`config.mk`:
```
export PLATFORM = asap7
export DESIGN_NAME = binary_game
export DESIGN_NICKNAME = d
export VERILOG_FILES = /design/src/rtl/binary_game_pkg.sv /design/src/rtl/binary_game_seg7_scan.sv /design/src/rtl/binary_game.sv
export SDC_FILE = /design/constraint.sdc
export NUM_CORES = 1
export LEC_CHECK = 0
export BUFFER_PORTS_ARGS = -buffer_cell BUFx3_ASAP7_75t_R
export CORE_ASPECT_RATIO = 0.9
export CORE_MARGIN = 1
export CORE_UTILIZATION = 69
export CORNER = BC
export CTS_BUF_LIST = BUFx8_ASAP7_75t_R
export DETAILED_ROUTE_END_ITERATION = 8
export PLACE_DENSITY = 0.95
export SYNTH_ARGS = -nofsm -noshare
export SYNTH_HDL_FRONTEND = slang
export SYNTH_SLANG_ARGS = --single-unit
```
`constraint.sdc`:
```
# times in ps, capacitances in fF
create_clock -name clk -period 720 [get_ports clk]
set_clock_uncertainty 20 [all_clocks]
set_input_delay 0 -clock clk [delete_from_list [all_inputs] [get_ports clk]]
set_output_delay 0 -clock clk [all_outputs]
set_load 0.5 [all_outputs]
```
`src/rtl/binary_game_pkg.sv`:
```
// Shared types and constants for the binary-entry game: FSM states,
// active-low seven-segment patterns (a = bit 0), LFSR taps and small helpers.
package binary_game_pkg;

    typedef enum logic {
        PLAY = 1'b0,
        OVER = 1'b1
    } state_t;

    // x^8 + x^6 + x^5 + x^4 + 1 -> register bits 7, 5, 4, 3
    localparam logic [7:0] LFSR_TAPS = 8'hB8;

    localparam logic [6:0] SEG_0     = 7'h40;
    localparam logic [6:0] SEG_1     = 7'h79;
    localparam logic [6:0] SEG_2     = 7'h24;
    localparam logic [6:0] SEG_3     = 7'h30;
    localparam logic [6:0] SEG_4     = 7'h19;
    localparam logic [6:0] SEG_5     = 7'h12;
    localparam logic [6:0] SEG_6     = 7'h02;
    localparam logic [6:0] SEG_7     = 7'h78;
    localparam logic [6:0] SEG_8     = 7'h00;
    localparam logic [6:0] SEG_9     = 7'h10;
    localparam logic [6:0] SEG_BLANK = 7'h7F;

    // Folds a raw 7-bit LFSR slice into the 0..99 target range.
    function automatic logic [6:0] fold_target(input logic [6:0] raw);
        return (raw >= 7'd100) ? raw - 7'd100 : raw;
    endfunction

    function automatic logic [7:0] to_bcd(input logic [6:0] value);
        logic [3:0] tens;
        logic [6:0] rest;
        tens = 4'd0;
        rest = value;
        for (int k = 0; k < 9; k++) begin
            if (rest >= 7'd10) begin
                rest = rest - 7'd10;
                tens = tens + 4'd1;
            end
        end
        return {tens, 4'(rest)};
    endfunction

    function automatic logic [6:0] seg_encode(input logic [3:0] digit);
        case (digit)
            4'd0:    return SEG_0;
            4'd1:    return SEG_1;
            4'd2:    return SEG_2;
            4'd3:    return SEG_3;
            4'd4:    return SEG_4;
            4'd5:    return SEG_5;
            4'd6:    return SEG_6;
            4'd7:    return SEG_7;
            4'd8:    return SEG_8;
            4'd9:    return SEG_9;
            default: return SEG_BLANK;
        endcase
    endfunction

endpackage

```
`src/rtl/binary_game_seg7_scan.sv`:
```
// Four-digit multiplexed seven-segment scanner: refresh divider, digit index,
// per-digit blanking and registered active-low anode/segment outputs.
module seg7_scan
    import binary_game_pkg::*;
#(
    parameter int REFRESH_DIV = 100_000
) (
    input  logic            clk,
    input  logic            rst,
    input  logic [3:0][3:0] digits,
    input  logic [3:0]      blank,
    output logic [3:0]      an,
    output logic [6:0]      seg
);

    localparam int RW = (REFRESH_DIV > 1) ? $clog2(REFRESH_DIV) : 1;

    logic [RW-1:0] refresh_reg;
    logic [1:0]    digit_idx_reg;
    logic [3:0]    an_reg;
    logic [3:0]    an_next;
    logic [6:0]    seg_reg;
    logic [6:0]    seg_next;

    // A blanked digit keeps its anode off, so at most one anode is ever low.
    generate
        for (genvar gi = 0; gi < 4; gi++) begin : g_anode
            assign an_next[gi] = !((digit_idx_reg == 2'(gi)) && !blank[gi]);
        end
    endgenerate

    always_comb begin
        seg_next = SEG_BLANK;
        if (!blank[digit_idx_reg]) begin
            seg_next = seg_encode(digits[digit_idx_reg]);
        end
    end

    always_ff @(posedge clk) begin
        if (rst) begin
            refresh_reg   <= '0;
            digit_idx_reg <= 2'd0;
            an_reg        <= 4'hF;
            seg_reg       <= SEG_BLANK;
        end else begin
            if (refresh_reg == RW'(REFRESH_DIV - 1)) begin
                refresh_reg   <= '0;
                digit_idx_reg <= digit_idx_reg + 2'd1;
            end else begin
                refresh_reg <= refresh_reg + 1'b1;
            end
            an_reg  <= an_next;
            seg_reg <= seg_next;
        end
    end

    assign an  = an_reg;
    assign seg = seg_reg;

endmodule

```
`src/rtl/binary_game.sv`:
```
// Game core: button synchronizer/edge detect, LFSR target generator, round
// timer, score keeping and PLAY/OVER FSM driving the multiplexed display.
module binary_game
    import binary_game_pkg::*;
#(
    parameter int         REFRESH_DIV = 100_000,
    parameter int         SEC_DIV     = 100_000_000,
    parameter int         ROUND_SECS  = 10,
    parameter logic [7:0] LFSR_SEED   = 8'hA5
) (
    input  logic       clk,
    input  logic       rst,
    input  logic [7:0] sw,
    input  logic       btn,
    output logic [3:0] an,
    output logic [6:0] seg
);

    localparam int CW     = (SEC_DIV > 1) ? $clog2(SEC_DIV) : 1;
    localparam int SECS_W = $clog2(ROUND_SECS + 1);

    state_t            state_reg, state_next;
    logic [7:0]        lfsr_reg;
    logic [6:0]        score_reg, score_next;
    logic [6:0]        target_reg, target_next;
    logic [CW-1:0]     cyc_reg, cyc_next;
    logic [SECS_W-1:0] secs_reg, secs_next;
    logic              btn_sync1_reg, btn_sync2_reg, btn_prev_reg;
    logic              press;
    logic              timeout;
    logic [6:0]        new_target;
    logic [7:0]        score_bcd, target_bcd;
    logic              unused_sw7;

    assign unused_sw7 = sw[7];
    assign press      = btn_sync2_reg && !btn_prev_reg;
    assign new_target = fold_target(lfsr_reg[6:0]);
    // Fires on the last cycle of the final second so OVER lands exactly on time.
    assign timeout    = (secs_reg == SECS_W'(ROUND_SECS - 1)) && (cyc_reg == CW'(SEC_DIV - 1));

    always_ff @(posedge clk) begin
        if (rst) begin
            btn_sync1_reg <= 1'b0;
            btn_sync2_reg <= 1'b0;
            btn_prev_reg  <= 1'b0;
            lfsr_reg      <= LFSR_SEED;
            state_reg     <= PLAY;
            score_reg     <= 7'd0;
            target_reg    <= fold_target(LFSR_SEED[6:0]);
            cyc_reg       <= '0;
            secs_reg      <= '0;
        end else begin
            btn_sync1_reg <= btn;
            btn_sync2_reg <= btn_sync1_reg;
            btn_prev_reg  <= btn_sync2_reg;
            lfsr_reg      <= {lfsr_reg[6:0], ^(lfsr_reg & LFSR_TAPS)};
            state_reg     <= state_next;
            score_reg     <= score_next;
            target_reg    <= target_next;
            cyc_reg       <= cyc_next;
            secs_reg      <= secs_next;
        end
    end

    always_comb begin
        state_next  = state_reg;
        score_next  = score_reg;
        target_next = target_reg;
        cyc_next    = cyc_reg;
        secs_next   = secs_reg;
        case (state_reg)
            PLAY: begin
                if (cyc_reg == CW'(SEC_DIV - 1)) begin
                    cyc_next  = '0;
                    secs_next = secs_reg + 1'b1;
                end else begin
                    cyc_next = cyc_reg + 1'b1;
                end
                // A press in the timeout cycle wins over the timeout.
                if (press) begin
                    if (sw[6:0] == target_reg) begin
                        score_next  = (score_reg == 7'd99) ? score_reg : score_reg + 7'd1;
                        target_next = new_target;
                        cyc_next    = '0;
                        secs_next   = '0;
                    end else begin
                        state_next = OVER;
                    end
                end else if (timeout) begin
                    state_next = OVER;
                end
            end
            OVER: begin
                if (press) begin
                    state_next  = PLAY;
                    score_next  = 7'd0;
                    target_next = new_target;
                    cyc_next    = '0;
                    secs_next   = '0;
                end
            end
            default: state_next = PLAY;
        endcase
    end

    assign score_bcd  = to_bcd(score_reg);
    assign target_bcd = to_bcd(target_reg);

    seg7_scan #(
        .REFRESH_DIV(REFRESH_DIV)
    ) u_scan (
        .clk    (clk),
        .rst    (rst),
        .digits ({score_bcd[7:4], score_bcd[3:0], target_bcd[7:4], target_bcd[3:0]}),
        .blank  ((state_reg == OVER) ? 4'b0011 : 4'b0000),
        .an     (an),
        .seg    (seg)
    );

endmodule

```
* After elaboration in Yosys (flattened, before gate mapping)
Memories as Yosys holds them, arrays and structs flattened. A register that Yosys moved wholly into a read port is not among the register bits.
Cells that the tools add are included.
** Storage, ports and cells
- Bits in registers :: 80
- Latch bits :: 0
- RAM bits :: 0
- Memory bits (read-only) :: 112
- Input port bits :: 11
- Output and inout port bits :: 11
- Logic and storage cells :: 173
- Memories kept :: 1
** Memories
- (no name shown) :: words 16, bits a word 7, read ports 1, clocked after Yosys merged registers in 1, wr ports 0, RTL line binary_game_pkg.sv:45 : case (digit)
** Operators by class
- $add $sub $neg :: 40
- Multiply operators :: 0
- Div/mod/pow operators :: 0
- $lt $le $gt $ge :: 20
- Eq/ne operators :: 12
- Shift-type cells :: 0
- Mux-type cells :: 66
- Bitwise logic cells :: 1
- Reduce and logical (&&, ||, !) cells :: 21
** Operators with widths (number)
- 7-bit 2-to-1 mux :: 24
- 7-bit by 4-bit >= comparator with 1-bit output (second input constant) :: 18
- 7-bit by 4-bit subtractor with 7-bit output (second input constant) :: 16
- 27-bit 2-to-1 mux :: 4
- 4-bit 2-to-1 mux :: 22
- 4-bit by 1-bit adder with 4-bit output (second input constant) :: 16
- 27-bit one-hot mux with 2 select lines :: 1
- 7-bit one-hot mux with 2 select lines :: 2
- 27-bit by 1-bit adder with 27-bit output (second input constant) :: 1
- 27-bit equality test (second input constant) :: 1
- 17-bit by 1-bit adder with 17-bit output (second input constant) :: 1
- 17-bit equality test (second input constant) :: 1
- 4-bit binary-select mux with 2-bit select :: 1
- 4-bit one-hot mux with 2 select lines :: 1
- 8-bit parity :: 1
- 4-bit subtractor (second input constant) :: 2
- 7-bit by 1-bit adder with 7-bit output (second input constant) :: 1
- 7-bit equality test :: 1
- 7-bit equality test (second input constant) :: 1
- 7-bit >= comparator (second input constant) :: 1
- 1-bit logical NOT :: 7
- 1-bit 2-to-1 mux :: 7
- 7-bit subtractor (second input constant) :: 1
- 1-bit logical AND :: 6
- other kinds (17) :: 23

* Longest topological paths before layout
Gate-level depths: netlist of the first run.
- Word-level depth :: 20
- Mapped depth :: 11
- Mapped depth without buffers :: 9

* Cells and area by module
A second synthesis of the first run with hierarchy kept.
** Unflattened totals
- Cells, all modules :: 654
- Area, all modules :: 79.490 sq um
** By module, submodules not included
- binary_game :: instances 1, cells each 479, area an instance 56.920 sq um
- seg7_scan :: instances 1, cells each 175, area an instance 22.570 sq um

* Worst setup path after synthesis of the first run
No wires, ideal clock.
- Path type :: register to register
- Start point :: reg cyc_reg[2]
- End point :: reg cyc_reg[24]
- Setup time :: 14.9 ps
- Arrival time :: 315.0 ps
- Setup slack :: 370.1 ps
- Stages on the path, launching flop included :: 10
- Period minus slack after synthesis :: 349.9 ps
- Path through :: DFFHQNx1 -> OR5x1 -> OR4x2 -> OR4x1 -> OR3x2 -> OR2x6 -> OR5x1 -> OR3x1 -> XOR2x2 -> AND2x4
** On the way
- Cells in the longest elaborated chain, start to end :: 5
- Elaborated cells on any way between the ends :: 6
- Classes of those cells :: 1 x add/sub; 1 x eq/ne; 4 x mux
** RTL lines
- start: declaration :: RTL line binary_game.sv:26 : logic [CW-1:0] cyc_reg, cyc_next;
- start signal: assignment :: RTL line binary_game.sv:60 : cyc_reg <= cyc_next;
- 27-bit by 1-bit adder with 27-bit output or 27-bit equality test (tied branches) :: RTL line binary_game.sv:77, binary_game.sv:73
- 27-bit 2-to-1 mux * :: RTL line binary_game.sv:73 : if (cyc_reg == CW'(SEC_DIV - 1)) begin
- 27-bit 2-to-1 mux :: RTL line binary_game.sv:81 : if (sw[6:0] == target_reg) begin
- 27-bit 2-to-1 mux * :: RTL line binary_game.sv:80 : if (press) begin
- 27-bit one-hot mux with 2 select lines * :: RTL line binary_game.sv:71 : case (state_reg)
Mark *: on every way between the ends. The rest lies on a longest branch, timed or not.
A chain may end at the register's enable or synchronous reset.

* Worst setup path after layout of the first run
- Start point :: reg score_reg[3]
- End point :: reg u_scan.seg_reg[1], in the netlist u_scan.seg[1]
** On the way
- Cells in the longest elaborated chain, start to end :: 20
- Elaborated cells on any way between the ends :: 46
- Classes of those cells :: 17 x add/sub; 9 x order compare; 20 x mux
** RTL lines
- start: declaration :: RTL line binary_game.sv:24 : logic [6:0] score_reg, score_next;
- start signal: assignment :: RTL line binary_game.sv:58 : score_reg <= score_next;
- 7-bit by 4-bit subtractor with 7-bit output or 7-bit by 4-bit >= comparator with 1-bit output (tied branches) :: RTL line binary_game_pkg.sv:37, binary_game_pkg.sv:36
- 7-bit 2-to-1 mux or 1-bit 2-to-1 mux (tied branches) :: RTL line binary_game_pkg.sv:36 : if (rest >= 7'd10) begin
- 7-bit by 4-bit subtractor with 7-bit output (tied with other cells) :: RTL line binary_game_pkg.sv:37 : rest = rest - 7'd10;
- 7-bit 2-to-1 mux or 4-bit 2-to-1 mux (tied branches) :: RTL line binary_game_pkg.sv:36
- 7-bit by 4-bit subtractor with 7-bit output (tied with other cells) :: RTL line binary_game_pkg.sv:37
- 7-bit 2-to-1 mux or 4-bit 2-to-1 mux (tied branches) :: RTL line binary_game_pkg.sv:36
- 7-bit by 4-bit subtractor with 7-bit output (tied with other cells) :: RTL line binary_game_pkg.sv:37
- 7-bit 2-to-1 mux or 4-bit 2-to-1 mux (tied branches) :: RTL line binary_game_pkg.sv:36
- [4 not listed]
- 7-bit by 4-bit subtractor with 7-bit output (tied with other cells) :: RTL line binary_game_pkg.sv:37
- 7-bit 2-to-1 mux or 4-bit 2-to-1 mux (tied branches) :: RTL line binary_game_pkg.sv:36
- 7-bit by 4-bit subtractor with 7-bit output (tied with other cells) :: RTL line binary_game_pkg.sv:37
- 7-bit 2-to-1 mux or 4-bit 2-to-1 mux (tied branches) :: RTL line binary_game_pkg.sv:36
- 7-bit by 4-bit >= comparator with 1-bit output (tied with other cells) :: RTL line binary_game_pkg.sv:36
- 4-bit 2-to-1 mux :: RTL line binary_game_pkg.sv:36
- 4-bit binary-select mux with 2-bit select * :: RTL line binary_game_seg7_scan.sv:35 : seg_next = seg_encode(digits[digit_idx_reg]);
- 4-bit 2-to-1 mux (not written as such) * :: RTL line binary_game_seg7_scan.sv:35
- end: declaration :: RTL line binary_game_seg7_scan.sv:22 : logic [6:0] seg_reg;
Mark *: on every way between the ends. The rest lies on a longest branch, timed or not. The select of a mux whose other input is x is not followed.

==> impl_metrics.yaml, run 1 <==
detailed_routing:
  first_iter_violations: 150
  antenna_left: 0
  vias: 5807
  firstDrtPassIters: 4
  routed_via_density: 7.890
  drc: 0
  dr_wl_m4_um: 132
  wl_per_cell_um: 1.891
  drt_wl_total_um: 1392
  dr_wl_m3_um: 744
  m2_length_um: 491
logic_synthesis:
  syn_area_per_cell_um2: 0.1201
  synth_warnings: 1
  yosysTopAreaCell: "DFFHQNx1"
  synth_cell_types: 39
  ys_top_cells_by_area: "DFFHQNx1 32%, OR3x1 6.3%, OA21x2 5.9%"
  synth_common_cells: "87 x DFFHQNx1, 63 x INVx1, 57 x OR3x1"
  synth_top_area_share_pct: 32.00
  syn-num-nets: 671
  dominantRegCellSynth: "DFFHQNx1"
  ys_seq_area_share_pct: 32.00
  post_synth_instance_area_um2: 79.29
  synth_most_common_cell: "DFFHQNx1"
  ys_ff_latch: 87
  syn_inst: 660
  ys_async_sr_fraction_pct: 0
die:
  row_count: 37
  start_util_pct: 70.66
  core_um2: 112.2
  ioPinCount: 22
  dieHeight_um: 12.17
  fp.dieW_um: 13.30
  die_area_um2: 161.8
placed_design:
  dpl.hpwl_um: 956.5
  gp_congestion: 0.5635
  dpl_worst_slack_ps: 340.5
  portBuffers: 20
  dpl-instance-area_um2: 80.13
  placed_cells: 712
setup_path:
  critPathRequiredTime_ps: 740
  crit_end: "u_scan.seg[1]$_SDFF_PP1_"
  critPathLaunchType: "flip-flop"
  crit_arrival_ps: 403
  path_max_fanout: 25
  path_class: "flip-flop to flip-flop"
  r2r_slack_ps: 337
  r2r_end: "u_scan.seg[1]$_SDFF_PP1_"
  worstSetupEndpointType: "flip-flop"
  reg2reg_from: "score_reg[3]$_SDFFE_PP0P_"
  cp-startpoint: "score_reg[3]$_SDFFE_PP0P_"
  reg2reg_depth: 9
sta:
  setup-tns-final_ps: 0
  max_freq_mhz: 2610
  worst_pin_slew_ps: 139.2
  drv_slew: 0
  setup_violations: 0
  hold_ws_ps: 6.980
  finalHoldViolations: 0
  fin_crit_sh_pct: 53.22
  fin_ws_ps: 336.8
  rsz0062_at_grt: "no"
  slew-limit-headroom_pct: 56.51
  period_minus_slack_ps: 383.2
flow_run:
  max_cap_violations: 0
clocking:
  clk_pin_slew_worst_paths_ps: 14
  cts_made_buffers: 9
  cts_tree: "built"
  cts_buffer_depth: 2
  cts_root_buffer: "BUFx8"
  htreeDepth: 3
  clk_latency_ps: 42
  cts.sinks: 87
power_and_ir_drop:
  intPower_mw: 0.2697
  total_power_mw: 0.3580
  swShare_pct: 24.63
  p_seq_share_pct: 53.6
  peakVddDrop_mv: 3.828
  switchingPower_mw: 0.08817
  powerDensity_nw_per_um2: 4313
  combPwrFrac_pct: 8.7
  p_clk_share_pct: 37.7
  p_leak_nw: 56.45
final_layout:
  instances_no_fill: 736
  syn2layout_area_growth_pct: 4.689
  drive_above_1_share_pct: 30.66
  largest_reg_flops: 27
  n_antenna_cell: 0
  final_nets: 670
  design_area_um2: 83.00
  fin_util_pct: 73.97
global_routing:
  grt_overflow: 0
  grt.total_usage_pct: 10.53
  grt_pass1_vias: 5321
  grt_pass1_wl_um: 2303
  grt_max_degree: 28
hold_path:
  hp-class: "input pin to flip-flop"
run_status:
  status: "finished clean"
[critical path, cell delays in order, from the launching register on]
cell	delay [ps]
DFFHQNx1	86
INVx1	66
AND3x1	32
AO21x1	13
AO221x1	21
OA22x2	18
XNOR2x2	23
AOI221x1	31
OA211x2	47
OR3x1	21
[worst min-delay path by stage]
stage	cells after the start	to	from	slack, ps
2_1_floorplan	1	btn_sync1_reg$_SDFF_PP0_	btn	-18
3_3_place_gp	2	btn_sync1_reg$_SDFF_PP0_	btn	-7
3_5_place_dp	2	btn_sync1_reg$_SDFF_PP0_	btn	-7
4_1_cts	5	u_scan.an[1]$_SDFF_PP1_	rst	3
5_1_grt	5	u_scan.an[1]$_SDFF_PP1_	rst	7
6_report	5	u_scan.an[1]$_SDFF_PP1_	rst	7
[what timing repair did]
| action | CTS | global route |
|---|---|---|
| resized for setup | 0 | 0 |
| endpoints found under the hold margin | 30 | 0 |
| hold buffers | 10 | 0 |
| setup buffers | 0 | 0 |
[area by class of cell]
| cell class | count | area [µm²] |
|---|---|---|
| clock buffer | 10 | 1.750 |
| clock inverter | 4 | 0.3937 |
| fill | 529 | 29.20 |
| inverter | 63 | 2.756 |
| multi-input combinational | 468 | 48.10 |
| sequential | 87 | 25.37 |
| tap | 74 | 2.158 |
| timing repair buffer | 30 | 2.479 |
[power groups by stage]
stage / clock, mW / sequential, mW / combinational (mW)
floorplan: 0 / 0.196 / 0.0263
global placement: 0 / 0.197 / 0.0290
detailed placement: 0 / 0.198 / 0.0295
CTS: 0.135 / 0.192 / 0.0309
global route: 0.141 / 0.192 / 0.0323
finish: 0.135 / 0.192 / 0.0311
[cells by family after synthesis]
group           after synthesis  share of synthesized area, %
compound gates              168                         23.50
xor+xnor                     27                         5.462
fa+ha+maj                     2                        0.3310
buf+inv                     105                         7.337
flops                        87                         32.00
simple gates                271                         31.37
[placed cells by master, fill, tap and decap left out, types with 3 or more instances in the layout]
master | synthesis | layout
AND5x1 | 3 | 3
AOI211x1 | 3 | 3
OR5x1 | 8 | 8
OA21x2 | 46 | 46
AND2x2 | 36 | 36
AO32x1 | 4 | 4
OR3x1 | 57 | 57
OAI21x1 | 13 | 13
AND4x1 | 10 | 10
NOR2x1 | 29 | 29
INVx1 | 63 | 63
DFFHQNx1 | 87 | 87
OR2x2 | 14 | 14
AOI21x1 | 21 | 21
BUFx2 | 42 | 10
BUFx3 | 0 | 20
XNOR2x2 | 14 | 14
AND3x1 | 37 | 37
NAND2x1 | 50 | 50
AO221x1 | 4 | 4
BUFx8 | 0 | 10
OA211x2 | 24 | 24
XOR2x2 | 13 | 13
AO21x1 | 43 | 43
OR4x1 | 20 | 20
[metal layers]
layer | vias up | part of all wire [%] | GRT usage, %
M6 | 0 | 0 | 0
M2 | 3116 | 35 | 22.99
M1 | 2293 | - | -
M3 | 362 | 53 | 23.01
M4 | 36 | 9.5 | 2.827
M5 | 0 | 1.7 | 2.167
M7 | - | 0 | 0
Note: power is estimated with default switching activity, not from simulation.
==> inputs of run 2 (changes only) <==
--- a/config.mk
+++ b/config.mk
@@ -5,14 +5,15 @@
 export SDC_FILE = /design/constraint.sdc
 export NUM_CORES = 1
 export LEC_CHECK = 0
+export ABC_AREA = 1
 export BUFFER_PORTS_ARGS = -buffer_cell BUFx3_ASAP7_75t_R
 export CORE_ASPECT_RATIO = 0.9
 export CORE_MARGIN = 1
-export CORE_UTILIZATION = 69
+export CORE_UTILIZATION = 65
 export CORNER = BC
 export CTS_BUF_LIST = BUFx8_ASAP7_75t_R
 export DETAILED_ROUTE_END_ITERATION = 8
-export PLACE_DENSITY = 0.95
+export PLACE_DENSITY = 0.91
 export SYNTH_ARGS = -nofsm -noshare
 export SYNTH_HDL_FRONTEND = slang
 export SYNTH_SLANG_ARGS = --single-unit
==> constraint.sdc (replaced) <==
# times in ps, capacitances in fF
create_clock -name clk -period 365 [get_ports clk]
set_clock_uncertainty 20 [all_clocks]
set_input_delay 0 -clock clk [delete_from_list [all_inputs] [get_ports clk]]
set_output_delay 0 -clock clk [all_outputs]
set_load 0.5 [all_outputs]
==> impl_metrics.yaml, run 2 <==
final_layout:
  fin_util_pct: 85.05
  final_nets: 1332
  syn2layout_area_growth_pct: 29.34
  nFillCells: 574
  final_cell_mix: "282 x BUFx3, 185 x INVx1, 100 x NAND2x1"
  layout_commonest_cell: "BUFx3"
  n_antenna_cell: 0
  drive_above_1_share_pct: 39.89
  largest_reg_flops: 27
global_routing:
  grt_overflow: 0
  grt_pass1_wl_um: 4375
  grt_max_degree: 26
  grt_pass1_vias: 9453
  grt.total_usage_pct: 14.45
detailed_routing:
  firstDrtPassIters: 4
  drc: 0
  m2_length_um: 938
  first_iter_violations: 159
  vias: 10510
  antenna_left: 0
  dr_wl_m4_um: 310
  dr_wl_m3_um: 1732
  wl_per_cell_um: 2.190
  drt_wl_total_um: 3106
  routed_via_density: 7.412
die:
  dieHeight_um: 14.50
  start_util_pct: 65.75
  row_count: 46
  ioPinCount: 22
  die_area_um2: 230.5
  fp.dieW_um: 15.89
  core_um2: 171.7
flow_run:
  max_cap_violations: 0
power_and_ir_drop:
  peakVddDrop_mv: 4.669
  powerDensity_nw_per_um2: 8943
  p_leak_nw: 119.7
  total_power_mw: 1.306
setup_path:
  cpMaxStageDelayCell: "DFFHQNx1"
  path_max_fanout: 5
  critPathRequiredTime_ps: 378
  crit_arrival_ps: 747
  cp-startpoint: "target_reg[2]$_SDFFE_PP1P_"
  reg2reg_from: "target_reg[2]$_SDFFE_PP1P_"
  r2r_slack_ps: -369
  worstSetupEndpointType: "flip-flop"
  critPathLaunchType: "flip-flop"
  critPathMaxStageDelay_ps: 45
  crit_end: "u_scan.seg[1]$_SDFF_PP1_"
  r2r_end: "u_scan.seg[1]$_SDFF_PP1_"
  reg2reg_depth: 41
  crit_top_cell: "OAI21x1"
  path_class: "flip-flop to flip-flop"
clocking:
  cts_buffer_depth: 2
  htreeDepth: 3
  cts.sinks: 87
  cts_root_buffer: "BUFx8"
  cts_tree: "built"
  clk_pin_slew_worst_paths_ps: 16
  cts_made_buffers: 9
  clk_latency_ps: 44
run_status:
  status: "complete, but fails checks"
  violations: "negative setup slack"
logic_synthesis:
  synth_top_area_share_pct: 22.47
  ys_async_sr_fraction_pct: 0
  ys_seq_area_share_pct: 22.47
  ys_ff_latch: 87
  syn-num-nets: 1031
  syn_inst: 1020
  post_synth_instance_area_um2: 112.9
  ys_top_cells_by_area: "DFFHQNx1 22%, OAI21x1 8.7%, NAND2x1 8.3%"
  syn_area_per_cell_um2: 0.1107
  synth_most_common_cell: "INVx1"
  synth_warnings: 1
  dominantRegCellSynth: "DFFHQNx1"
  synth_cell_types: 37
  yosysTopAreaCell: "DFFHQNx1"
  synth_common_cells: "197 x INVx1, 107 x NAND2x1, 91 x NOR2x1"
placed_design:
  gp_congestion: 0.5680
  dpl.hpwl_um: 1771
  portBuffers: 20
sta:
  drv_slew: 0
  finalHoldViolations: 0
  fin_crit_sh_pct: 201.1
  slew-limit-headroom_pct: 60.18
  max_freq_mhz: 1363
  period_minus_slack_ps: 733.9
  fin_ws_ps: -368.9
  setup_violations: 7
  worst_pin_slew_ps: 127.4
  rsz0062_at_grt: "yes"
hold_path:
  hp-class: "input pin to flip-flop"
-- run 2: changes by cell type after synthesis, sizes merged, moves of 23 or more --
cell,previous run,this run
NOR2,29,104
AOI21,21,73
OAI21,13,84
INV,63,210
OR3,58,2
BUF,42,18
NAND3,1,24
NAND2,50,116
-- run 2: layout make-up --
type / instances / area, µm² / area share, %
multi-input combinational: 705 / 77.80 / 53.28
tap: 92 / 2.683 / 1.837
sequential: 87 / 25.41 / 17.40
inverter: 210 / 9.594 / 6.570
timing repair buffer: 308 / 27.70 / 18.97
clock inverter: 7 / 1.254 / 0.8587
clock buffer: 9 / 1.575 / 1.078
-- run 2: per-stage QoR --
| stage | setup TNS (ps) | setup WS [ps] | instance area, µm² | instances | hold slack [ps] |
|---|---|---|---|---|---|
| after floorplan | -2408 | -350.1 | 113.0 | 1020 | -17.85 |
| after global placement | -2201 | -316.1 | 135.5 | 1333 | -6.998 |
| after detailed placement | -2281 | -328.1 | 135.5 | 1333 | -6.911 |
| after CTS | -2271 | -327.4 | 142.1 | 1386 | 4.867 |
| after global routing | -2626 | -380.7 | 146.0 | 1418 | 7.043 |
| final | -2540 | -368.9 | 146.0 | 1418 | 6.679 |
-- run 2: critical path, delay by kind of cell (launching register included) --
family	cells	cell delay [ps]
AOI/OAI and AO/OA	14	224
xor gates and xnor gates	1	31
buffers and inverters	10	152
DFF	1	45
and+or+nand+nor	16	239
-- run 2: how the worst min path moves through the flow --
stage | from | cells past startpoint | end
after floorplan | btn | 1 | btn_sync1_reg$_SDFF_PP0_
after global placement | btn | 2 | btn_sync1_reg$_SDFF_PP0_
after detailed placement | btn | 2 | btn_sync1_reg$_SDFF_PP0_
after CTS | btn | 7 | btn_sync1_reg$_SDFF_PP0_
after global routing | btn | 7 | btn_sync1_reg$_SDFF_PP0_
final | btn | 7 | btn_sync1_reg$_SDFF_PP0_
-- run 2: routing by layer --
| metal | global-route usage, % | share of wire (%) | vias up |
|---|---|---|---|
| M6 | 0 | 0.097 | 4 |
| M4 | 2.904 | 10 | 126 |
| M3 | 34.23 | 56 | 886 |
| M7 | 0 | 0.16 | - |
| M2 | 29.43 | 30 | 5583 |
| M1 | - | - | 3903 |
| M5 | 2.334 | 3.7 | 8 |
-- run 2: repair_timing --
action	4_1_cts	5_1_grt
pin swaps	46	68
hold buffers	10	0
setup buffers	27	32
hold endpoints to repair	36	0
gates resized for setup	12	21
endpoints found under the setup margin	7	7
-- run 2: cell families (layout without fill, tap and decap cells) --
| kind of cell | count (synthesis) | in the layout | synth area share, % |
|---|---|---|---|
| AND/OR/NAND/NOR | 380 | 380 | 33.79 |
| AO/OA/AOI/OAI | 283 | 283 | 28.05 |
| buffers and inverters | 228 | 534 | 9.725 |
| flip-flops | 87 | 87 | 22.47 |
| XOR/XNOR | 42 | 42 | 5.967 |
-- run 2: power breakdown --
part | switching (mW) | internal, mW
clock network | 0.163 | 0.132
logic | 0.328 | 0.289
registers | 0.00945 | 0.384
==> inputs of run 3 (changes only) <==
--- a/config.mk
+++ b/config.mk
@@ -7,6 +7,7 @@
 export LEC_CHECK = 0
 export ABC_AREA = 1
 export BUFFER_PORTS_ARGS = -buffer_cell BUFx3_ASAP7_75t_R
+export CAP_MARGIN = 0
 export CORE_ASPECT_RATIO = 0.9
 export CORE_MARGIN = 1
 export CORE_UTILIZATION = 65
@@ -14,6 +15,7 @@
 export CTS_BUF_LIST = BUFx8_ASAP7_75t_R
 export DETAILED_ROUTE_END_ITERATION = 8
 export PLACE_DENSITY = 0.91
+export SKIP_LAST_GASP = 1
 export SYNTH_ARGS = -nofsm -noshare
 export SYNTH_HDL_FRONTEND = slang
 export SYNTH_SLANG_ARGS = --single-unit
==> impl_metrics.yaml, run 3 (synthesized netlist as in run 2, its figures left out) <==
global_routing:
  grt.total_usage_pct: 14.45
  grt_pass1_wl_um: 4375
  grt_overflow: 0
  grt_max_degree: 26
  grt_pass1_vias: 9453
clocking:
  clk_latency_ps: 44
  cts_root_buffer: "BUFx8"
  cts_tree: "built"
  htreeDepth: 3
  clk_pin_slew_worst_paths_ps: 16
  cts_made_buffers: 9
  cts.sinks: 87
  cts_buffer_depth: 2
sta:
  hold_ws_ps: 6.507
  drv_slew: 0
  fin_ws_ps: -369.2
  rsz0062_at_grt: "yes"
  period_minus_slack_ps: 734.2
  worst_pin_slew_ps: 131.0
  setup-tns-final_ps: -2552
  slew-limit-headroom_pct: 59.07
  max_freq_mhz: 1362
  finalHoldViolations: 0
  setup_violations: 7
  fin_crit_sh_pct: 201.2
final_layout:
  largest_reg_flops: 27
  layout_commonest_cell: "BUFx3"
  drive_above_1_share_pct: 39.74
  syn2layout_area_growth_pct: 29.21
  n_antenna_cell: 0
  fin_util_pct: 84.96
  final_nets: 1332
  design_area_um2: 145.9
  final_cell_mix: "282 x BUFx3, 186 x INVx1, 100 x NAND2x1"
  nFillCells: 569
setup_path:
  worstSetupEndpointType: "flip-flop"
  cpMaxStageDelayCell: "DFFHQNx1"
  path_class: "flip-flop to flip-flop"
  critPathMaxStageDelay_ps: 48
  crit_top_cell: "OAI21x1"
  critPathRequiredTime_ps: 379
  path_max_fanout: 5
  critPathLaunchType: "flip-flop"
  reg2reg_from: "target_reg[1]$_SDFFE_PP0P_"
  cp-startpoint: "target_reg[1]$_SDFFE_PP0P_"
  crit_arrival_ps: 748
placed_design:
  portBuffers: 20
  dpl-instance-area_um2: 135.5
  gp_congestion: 0.5680
  dpl.hpwl_um: 1771
detailed_routing:
  first_iter_violations: 208
  dr_wl_m3_um: 1684
  firstDrtPassIters: 4
  drt_wl_total_um: 3015
  routed_via_density: 7.197
  m2_length_um: 943
  wl_per_cell_um: 2.126
  drc: 0
  vias: 10210
  antenna_left: 0
  dr_wl_m4_um: 283
power_and_ir_drop:
  powerDensity_nw_per_um2: 8958
  peakVddDrop_mv: 5.784
  p_leak_nw: 119.6
flow_run:
  max_cap_violations: 0
die:
  ioPinCount: 22
  row_count: 46
  die_area_um2: 230.5
  dieHeight_um: 14.50
  fp.dieW_um: 15.89
  start_util_pct: 65.75
  core_um2: 171.7
hold_path:
  hold_start: "btn"
  hp-class: "input pin to flip-flop"
run_status:
  status: "complete, but fails checks"
  violations: "negative setup slack"
==> run 3: power by group <==
| part | internal (mW) | switching (mW) |
|---|---|---|
| Sequential | 0.384 | 0.00913 |
| Combinational | 0.289 | 0.328 |
| Clock | 0.132 | 0.164 |
==> run 3: final timing paths <==
path	to	slack, ps	cells past startpoint
setup / recovery	u_scan.seg[6]$_SDFF_PP1_	-369	37
hold / removal	btn_sync1_reg$_SDFF_PP0_	7	7
hold reg to reg	btn_prev_reg$_SDFF_PP0_	17	1
setup reg to reg	u_scan.seg[6]$_SDFF_PP1_	-369	37
==> run 3: metrics by stage <==
| step | cells | power [mW] | worst slack [ps] |
|---|---|---|---|
| final | 1418 | 1.307 | -369.2 |
| after global routing | 1418 | 1.330 | -381.1 |
| after CTS | 1386 | 1.261 | -327.4 |
| after detailed placement | 1333 | 0.9489 | -328.1 |
| after global placement | 1333 | 0.9367 | -316.1 |
| after floorplan | 1020 | 0.7711 | -350.1 |
==> run 3: area by class of cell <==
class,count,area (µm²),share of cell area (%)
Clock buffer,9,1.575,1.079
Inverter,210,9.579,6.567
Timing Repair Buffer,308,27.70,18.99
Sequential cell,87,25.41,17.42
Clock inverter,7,1.254,0.8596
Multi-Input combinational cell,705,77.67,53.24
Tap cell,92,2.683,1.839
==> run 3: metal layers <==
layer / global-route usage (%) / vias up / share of wire (%)
M7: 0 / - / 0
M6: 0 / 0 / 0
M5: 2.334 / 0 / 3.4
M4: 2.904 / 111 / 9.4
M3: 34.23 / 753 / 56
M2: 29.43 / 5437 / 31
M1: - / 3904 / -
==> run 3: repair_timing <==
item,4_1_cts,5_1_grt
hold buffers,10,0
setup buffers,27,32
gates resized for setup,12,19
endpoints found under the hold margin,36,0
setup endpoints to repair,7,7
pin swaps,46,68
cloned,0,0
==> run 3: critical path, delay by kind of cell, from the launching register on <==
| family | cells | cell delay, ps |
|---|---|---|
| buffers and inverters | 8 | 128 |
| AND/OR/NAND/NOR | 11 | 183 |
| flip-flops | 1 | 48 |
| AO/OA/AOI/OAI | 16 | 267 |
| XOR/XNOR | 2 | 64 |
